## src/rtl/parser_pkg.sv

```systemverilog
`default_nettype none
// ============================================================================
// parser_pkg: shared types and helpers for seq_stream_parser.     Rev 1.0
// ============================================================================
package parser_pkg;

  localparam int HDR_BYTES = 8;

  typedef enum logic [1:0] {
    IDLE = 2'd0,
    HDR2 = 2'd1,
    DATA = 2'd2
  } rx_state_t;

  // Link words carry little-endian fields; this restores numeric order.
  function automatic logic [31:0] byteSwap(input logic [31:0] word);
    return {word[7:0], word[15:8], word[23:16], word[31:24]};
  endfunction

endpackage
`default_nettype wire

```

## src/rtl/parser_out_fifo.sv

```systemverilog
`default_nettype none
// ============================================================================
// parser_out_fifo: synchronous FIFO of completed packet entries.   Rev 1.0
// ============================================================================
module parser_out_fifo #(
  parameter type ENTRY_T    = logic,
  parameter int  FIFO_DEPTH = 2
) (
  input  logic   clk,
  input  logic   reset_b,
  input  logic   push,
  input  ENTRY_T pushData,
  input  logic   pop,
  output ENTRY_T head,
  output logic   full,
  output logic   empty
);

  localparam int c_PTR_W = $clog2(FIFO_DEPTH);

  ENTRY_T               r_mem [FIFO_DEPTH];
  logic [c_PTR_W-1:0]   r_wrPtr;
  logic [c_PTR_W-1:0]   r_rdPtr;
  logic [c_PTR_W:0]     r_count;
  logic                 w_doPush;
  logic                 w_doPop;

  assign w_doPush = push & ~full;
  assign w_doPop  = pop & ~empty;
  assign full     = (r_count == (c_PTR_W+1)'(FIFO_DEPTH));
  assign empty    = (r_count == '0);
  assign head     = r_mem[r_rdPtr];

  // Depth is a power of two, so the pointers wrap on their own.
  always_ff @(posedge clk or negedge reset_b) begin
    if (!reset_b) begin
      r_wrPtr <= '0;
      r_rdPtr <= '0;
      r_count <= '0;
    end else begin
      if (w_doPush) r_wrPtr <= r_wrPtr + 1'b1;
      if (w_doPop)  r_rdPtr <= r_rdPtr + 1'b1;
      case ({w_doPush, w_doPop})
        2'b10:   r_count <= r_count + 1'b1;
        2'b01:   r_count <= r_count - 1'b1;
        default: r_count <= r_count;
      endcase
    end
  end

  always_ff @(posedge clk) begin
    if (w_doPush) r_mem[r_wrPtr] <= pushData;
  end

endmodule
`default_nettype wire

```

## src/rtl/seq_stream_parser.sv

```systemverilog
`default_nettype none
// ============================================================================
// seq_stream_parser: length-prefixed packet reassembly with per-stream
// sequence check. Define PARSER_STATS_EN for stat_* counters.      Rev 1.0
// ============================================================================
module seq_stream_parser
  import parser_pkg::*;
#(
  parameter int NUM_STREAMS = 32,
  parameter int MAX_PAYLOAD = 37,
  parameter int FIFO_DEPTH  = 2
) (
  input  logic                             clk,
  input  logic                             reset_b,
  input  logic [31:0]                      dataIn,
  input  logic                             dataIn_val,
  output logic                             dataIn_ready,
  input  logic                             dataIN_last,
  output logic [0:8*MAX_PAYLOAD-1]         dataOut,
  output logic [$clog2(MAX_PAYLOAD+1)-1:0] dataOut_bytes,
  output logic [15:0]                      dataOut_stream,
  output logic [31:0]                      dataOut_gap,
  output logic                             packetLost,
  output logic                             badLength,
  output logic                             dataOut_val,
`ifdef PARSER_STATS_EN
  output logic [31:0]                      stat_pkts,
  output logic [31:0]                      stat_lost,
  output logic [31:0]                      stat_bad,
`endif
  input  logic                             dataOut_ready
);

  localparam int          c_BYTES_W = $clog2(MAX_PAYLOAD + 1);
  localparam int          c_SID_W   = $clog2(NUM_STREAMS);
  localparam logic [15:0] c_MIN_LEN = 16'(HDR_BYTES + 1);
  localparam logic [15:0] c_MAX_LEN = 16'(HDR_BYTES + MAX_PAYLOAD);

  typedef struct packed {
    logic [0:8*MAX_PAYLOAD-1] payload;
    logic [c_BYTES_W-1:0]     bytes;
    logic [15:0]              stream;
    logic [31:0]              gap;
    logic                     lost;
    logic                     bad;
  } pkt_entry_t;

  rx_state_t                r_state;
  rx_state_t                w_nextState;
  logic [15:0]              r_len;
  logic [15:0]              r_sid;
  logic [31:0]              r_seq;
  logic [13:0]              r_wordIdx;
  logic [0:8*MAX_PAYLOAD-1] r_payload;
  logic [0:8*MAX_PAYLOAD-1] w_merged;
  logic [31:0]              r_seqTable [NUM_STREAMS];
  logic                     r_readyEn;

  logic                     w_accept;
  logic                     w_push;
  logic                     w_pop;
  logic                     w_full;
  logic                     w_empty;
  logic                     w_bad;
  logic                     w_lenOk;
  logic                     w_sidOk;
  logic                     w_tailOk;
  logic [15:0]              w_hdrLen;
  logic [15:0]              w_hdrSid;
  logic [15:0]              w_rem;
  logic signed [19:0]       w_left;
  logic [c_SID_W-1:0]       w_sidIdx;
  logic [31:0]              w_gap;
  pkt_entry_t               w_entry;
  pkt_entry_t               w_head;

  assign w_accept     = dataIn_val & dataIn_ready;
  assign dataIn_ready = r_readyEn & ~w_full;
  assign w_hdrLen     = {dataIn[23:16], dataIn[31:24]};
  assign w_hdrSid     = {dataIn[7:0], dataIn[15:8]};
  assign w_rem        = r_len - 16'(HDR_BYTES);
  assign w_lenOk      = (r_len >= c_MIN_LEN) && (r_len <= c_MAX_LEN);
  assign w_sidOk      = (r_sid < 16'(NUM_STREAMS));
  assign w_sidIdx     = r_sid[c_SID_W-1:0];
  assign w_gap        = r_seq - r_seqTable[w_sidIdx];
  // Bytes of the remainder still owed when the current data word arrives.
  assign w_left       = $signed({4'd0, r_len}) - $signed(20'd8)
                      - $signed({4'd0, r_wordIdx, 2'b00});
  assign w_tailOk     = (w_left >= 20'sd1) && (w_left <= 20'sd4);

  always_ff @(posedge clk or negedge reset_b) begin
    if (!reset_b) r_state <= IDLE;
    else          r_state <= w_nextState;
  end

  always_comb begin
    w_nextState = r_state;
    if (w_accept) begin
      case (r_state)
        IDLE:    if (!dataIN_last) w_nextState = HDR2;
        HDR2:    w_nextState = dataIN_last ? IDLE : DATA;
        DATA:    if (dataIN_last) w_nextState = IDLE;
        default: w_nextState = IDLE;
      endcase
    end
  end

  always_comb begin
    w_merged = r_payload;
    for (int b = 0; b < MAX_PAYLOAD; b++) begin
      if (b / 4 == int'(r_wordIdx)) w_merged[8*b +: 8] = dataIn[31 - 8*(b % 4) -: 8];
    end
  end

  // A packet ends on any accepted last beat; ending before DATA is malformed.
  always_comb begin
    w_push         = w_accept & dataIN_last;
    w_bad          = (r_state != DATA) | ~w_lenOk | ~w_tailOk | ~w_sidOk;
    w_entry        = '0;
    w_entry.stream = (r_state == IDLE) ? w_hdrSid : r_sid;
    if (w_bad) begin
      w_entry.payload = '1;
      w_entry.bad     = 1'b1;
    end else begin
      w_entry.payload = w_merged;
      for (int b = 0; b < MAX_PAYLOAD; b++) begin
        if (16'(b) >= w_rem) w_entry.payload[8*b +: 8] = 8'h00;
      end
      w_entry.bytes = w_rem[c_BYTES_W-1:0];
      w_entry.gap   = w_gap;
      w_entry.lost  = |w_gap;
    end
  end

  always_ff @(posedge clk or negedge reset_b) begin
    if (!reset_b) begin
      r_len     <= '0;
      r_sid     <= '0;
      r_seq     <= '0;
      r_wordIdx <= '0;
      r_payload <= '0;
      r_readyEn <= 1'b0;
      for (int i = 0; i < NUM_STREAMS; i++) r_seqTable[i] <= '0;
    end else begin
      r_readyEn <= 1'b1;
      if (w_accept) begin
        case (r_state)
          IDLE: begin
            r_len     <= w_hdrLen;
            r_sid     <= w_hdrSid;
            r_wordIdx <= '0;
          end
          HDR2: r_seq <= byteSwap(dataIn);
          DATA: begin
            r_payload <= w_merged;
            if (r_wordIdx != '1) r_wordIdx <= r_wordIdx + 1'b1;
          end
          default: ;
        endcase
      end
      if (w_push && !w_bad) r_seqTable[w_sidIdx] <= r_seq + 32'd1;
    end
  end

  assign w_pop = dataOut_ready & ~w_empty;

  parser_out_fifo #(
    .ENTRY_T    (pkt_entry_t),
    .FIFO_DEPTH (FIFO_DEPTH)
  ) u_outFifo (
    .clk      (clk),
    .reset_b  (reset_b),
    .push     (w_push),
    .pushData (w_entry),
    .pop      (w_pop),
    .head     (w_head),
    .full     (w_full),
    .empty    (w_empty)
  );

  assign dataOut_val = ~w_empty;

  always_comb begin
    dataOut        = '0;
    dataOut_bytes  = '0;
    dataOut_stream = '0;
    dataOut_gap    = '0;
    packetLost     = 1'b0;
    badLength      = 1'b0;
    if (!w_empty) begin
      dataOut        = w_head.payload;
      dataOut_bytes  = w_head.bytes;
      dataOut_stream = w_head.stream;
      dataOut_gap    = w_head.gap;
      packetLost     = w_head.lost;
      badLength      = w_head.bad;
    end
  end

`ifdef PARSER_STATS_EN
  logic [31:0] r_statPkts;
  logic [31:0] r_statLost;
  logic [31:0] r_statBad;

  always_ff @(posedge clk or negedge reset_b) begin
    if (!reset_b) begin
      r_statPkts <= '0;
      r_statLost <= '0;
      r_statBad  <= '0;
    end else if (w_push) begin
      if (w_bad) begin
        if (r_statBad != '1) r_statBad <= r_statBad + 32'd1;
      end else begin
        if (r_statPkts != '1) r_statPkts <= r_statPkts + 32'd1;
        if ((|w_gap) && (r_statLost != '1)) r_statLost <= r_statLost + 32'd1;
      end
    end
  end

  assign stat_pkts = r_statPkts;
  assign stat_lost = r_statLost;
  assign stat_bad  = r_statBad;
`endif

endmodule
`default_nettype wire

```

## config.mk

```make
export PLATFORM = ihp-sg13g2
export DESIGN_NAME = seq_stream_parser
export DESIGN_NICKNAME = d
export VERILOG_FILES = /design/src/rtl/parser_pkg.sv /design/src/rtl/parser_out_fifo.sv /design/src/rtl/seq_stream_parser.sv
export SDC_FILE = /design/constraint.sdc
export NUM_CORES = 2
export LEC_CHECK = 0
export ABC_AREA = 1
export BUFFER_PORTS_ARGS = -buffer_cell sg13g2_buf_2
export CORE_MARGIN = 20
export CORE_UTILIZATION = 61
export DETAILED_ROUTE_END_ITERATION = 16
export PLACE_DENSITY_LB_ADDON = 0.3
export SYNTH_ARGS = -nofsm -noshare
export SYNTH_HDL_FRONTEND = slang
export SYNTH_SLANG_ARGS = --single-unit
```

## constraint.sdc

```tcl
create_clock -name clk -period 4.8 [get_ports clk]
set_clock_uncertainty 0.2 [all_clocks]
set_input_delay 0.24 -clock clk [delete_from_list [all_inputs] [get_ports clk]]
set_output_delay 0.24 -clock clk [all_outputs]
set_load 0.005 [all_outputs]
```

==> qor.yml <==
crit_chain: "nor2_2 -> inv_1 -> nor2_2 -> nor2_1 -> nor2_1 -> nor3_1 -> nand3b_1 -> nand3_1 -> nand3_1 -> a21oi_1 -> o21ai_1 -> nor2b_1 -> o21ai_1 -> xnor2_1 -> nor4_2 -> and2_1 -> buf_1 -> buf_1 -> nand3_1 -> buf_8 -> buf_2 -> o21ai_1"
clock_sinks: 2109
grt-ovfl-total: 0
finalNonFillerCells: 12900
hold_class: "flop to flop"
synth_xor_area_share_pct: 0.557
ir_worst_vdd_mv: 12.9
crit_path_end_kind: "flop"
clock_latency_ns: 0.45
yosys.area.top_type_share_pct: 55.8
fillerInstances: 13300
clkTransAtPathRegs_ns: 0.03
synth_comb_area_leader: "compound AO/OA/AOI/OAI gates"
grt_pass1_wl_mm: 681
worst_pin_slew_ns: 0.899
outcome: "complete, but fails checks"
ant_nets: 0
power_density_mw_per_mm2: 258
place_congestion: 0.572
wl_per_cell_um: 36.3
yosys.area_share.simple_pct: 11.8
drv_fanout: 1
hold_viol_final: 0
syn_area_per_cell_um2: 17.0
worstRegToRegCells: 22
nWellTaps: 0
dp_cells: 12500
synthFlopType: "dfrbpq_1"
worstSetupStartpoint: "r_len[4]"
yosysSeqAreaShare_pct: 55.8
diodes: 0
fin_crit_sh_pct: 96.2
ys_types: 40
clockBufferDepth: 4
drc: 0
r2r_start: "r_len[4]"
initial_core_util_pct: 61.4
max_stage_delay_ns: 0.61
synthesis.area_mm2: 0.185
antenna_found_initial: 0
crit_fanout: 8
rows: 145
rsz0062_at_grt: "false"
die_w_um: 591
root_buffer: "buf_16"
hold_depth: 2
setup_violations: 0
worst-path-stages: 22
hp-start: "u_outFifo.r_mem[1][26]"
numCtsBuffers: 345
synth_cells: 10900
synth_compound_area_share_pct: 18.9
fin_setup_tns_ns: 0
yosysWarnings: 1
fmax_ghz: 0.217
cp_top_family: "simple AND/OR/NAND/NOR gates"
drive_above_1_share_pct: 8.81
grt_pass1_vias: 86100
drtIter0Drc: 8113
die_area_mm2: 0.349
via_per_inst: 7.01
ios: 391
totalWireLength_mm: 468
drt-pass1-iter-count: 5
slew_viol_final: 0
portBuffers: 390
p_leak_nw: 7270
synthMuxAreaShare_pct: 2.45
critPathKind: "flop to flop"
htreeDepth: 6
die_h_um: 591
cp.buffers_inverters: 5
violations: "fanout limit"
slew_headroom_pct: 64.1
synth_seq_cells: 2109
period_needed_ns: 4.62
synthTopCellsByArea: "dfrbpq_1 56%, o21ai_1 9.0%, nand2_1 7.8%"
vias: 90400
final_nets: 12900
grt_max_degree: 17
core_area_mm2: 0.302
critical-path-slowest-cell: "nand3_1"
arrival_ns: 4.72
cp_data_required_time_ns: 4.90
areaGrowthSynthToFinish_pct: 13.1
dpl.hpwl_mm: 358
cts_tree: "built"
globalRouteTotalUtil_pct: 16.5
maxCapViolCount: 0
startpoint_type: "flop"
yosys.area.top_type: "dfrbpq_1"
## state kept, by name (all words and copies together), names as in the netlist
name and cells:
r_len 16, r_payload 296, r_readyEn 1, r_seq 32, r_seqTable 1024, r_sid 16, r_state 2, r_wordIdx 14
u_outFifo.r_count 2, u_outFifo.r_mem 704, u_outFifo.r_rdPtr 1, u_outFifo.r_wrPtr 1
## synthesized netlist by cell type, types with 4 or more instances
master / count
inv_1: 892
and2_1: 19
nand3_1: 97
buf_2: 85
nor2_2: 55
a21o_1: 10
a22oi_1: 1053
nor2b_1: 96
buf_4: 173
xor2_1: 13
nand2b_1: 33
nor3_1: 27
mux2_1: 250
nand2b_2: 4
xnor2_1: 58
o21ai_1: 1842
nand2_2: 97
a21oi_1: 692
nand2_1: 1980
buf_16: 29
buf_8: 226
nand3b_1: 9
dfrbpq_1: 2109
buf_1: 584
nor2_1: 252
inv_4: 8
nor4_1: 56
dlygate4sd2_1: 9
nor3_2: 7
a221oi_1: 20
nor4_2: 9
inv_2: 23
nor2b_2: 8
a21oi_2: 11
nand4_1: 17
## layout by cell type, fill, tap and decap left out, drive strengths merged
master and instances:
o21ai 1842, nand3b 9, or4 1, a21oi 703
nor4 65, nor2b 104, xnor2 58, mux2 250
inv 924, nand2 2077, a221oi 20, a22oi 1053
nor3 34, xor2 13, buf 2395, dfrbpq 2109
dlygate4sd3 37, nand2b 37, and3 3, a21o 10
nor2 307, tiehi 705, nand4 17, nand3 97
and2 21
## stage by stage
step / instance area (um2) / setup WS [ns] / hold slack [ns] / utilization (%) / power, mW
global placement: 192000 / 0.525 / 0.0770 / 63.6 / 36.8
finish: 209000 / 0.183 / 0.0872 / 69.4 / 54.1
floorplan: 190000 / 1.46 / 0.0647 / - / 32.7
detailed placement: 192000 / 0.395 / 0.0812 / 63.6 / 37.1
global route: 209000 / 0.0000657 / 0.0961 / 69.4 / 55.6
CTS: 209000 / 0.303 / 0.0894 / 69.4 / 53.7
## metal layers
layer | wire length, um | vias up | global-route usage [%] | part of all wire, %
Metal1 | - | 41700 | - | -
Metal2 | 213000 | 43300 | 38.8 | 46
Metal3 | 211000 | 5250 | 26.9 | 45
Metal4 | 41400 | 159 | 1.36 | 8.8
Metal5 | 2700 | - | 0.191 | 0.58
## power by group
group	switching, mW	internal [mW]
sequential	0.548	24.7
clock	5.54	11.2
combinational	8.54	3.52
## kinds of logic after synthesis
logic type,count (synthesis)
muxes,250
xor gates and xnor gates,71
other,1
buffers and inverters,2030
DFF,2109
AOI/OAI and AO/OA,3628
and+or+nand+nor,2772
## worst register-to-register path, stage by stage, from the launching register on
cell and delay, ns:
dfrbpq_1 0.25, nor2_2 0.09, inv_1 0.11, nor2_2 0.08, nor2_1 0.29, nor2_1 0.11, nor3_1 0.17, nand3b_1 0.13
nand3_1 0.11, nand3_1 0.10, a21oi_1 0.10, o21ai_1 0.15, nor2b_1 0.07, o21ai_1 0.16, xnor2_1 0.16, nor4_2 0.34
and2_1 0.32, buf_1 0.19, buf_1 0.16, nand3_1 0.61, buf_8 0.25, buf_2 0.19, o21ai_1 0.15
## final timing paths
kind                                           to  slack [ns]
max in group asynchronous          r_payload[181]        2.51
setup reg to reg                  r_seqTable[868]        0.18
hold / removal             u_outFifo.r_mem[1][26]        0.09
hold reg to reg            u_outFifo.r_mem[1][26]        0.09
setup / recovery                  r_seqTable[868]        0.18
min in group asynchronous         r_seqTable[552]        0.44
## repair_timing
action | 4_1_cts | 5_1_grt
setup buffers | 0 | 8
gates resized for setup | 0 | 0
hold endpoints to repair | 231 | 0
hold buffers | 37 | 0
setup endpoints to repair | 0 | 24
## cell type report
class	count	area (um2)	share of cell area, %
multi-input cells	6721	62400	29.8
tie cells	705	5120	2.44
repair buffers	2062	16700	7.98
inverters	924	5140	2.46
clock buffers	370	16800	8.00
flip-flops and latches	2109	103000	49.3
Note: power is estimated with default switching activity, not from simulation.
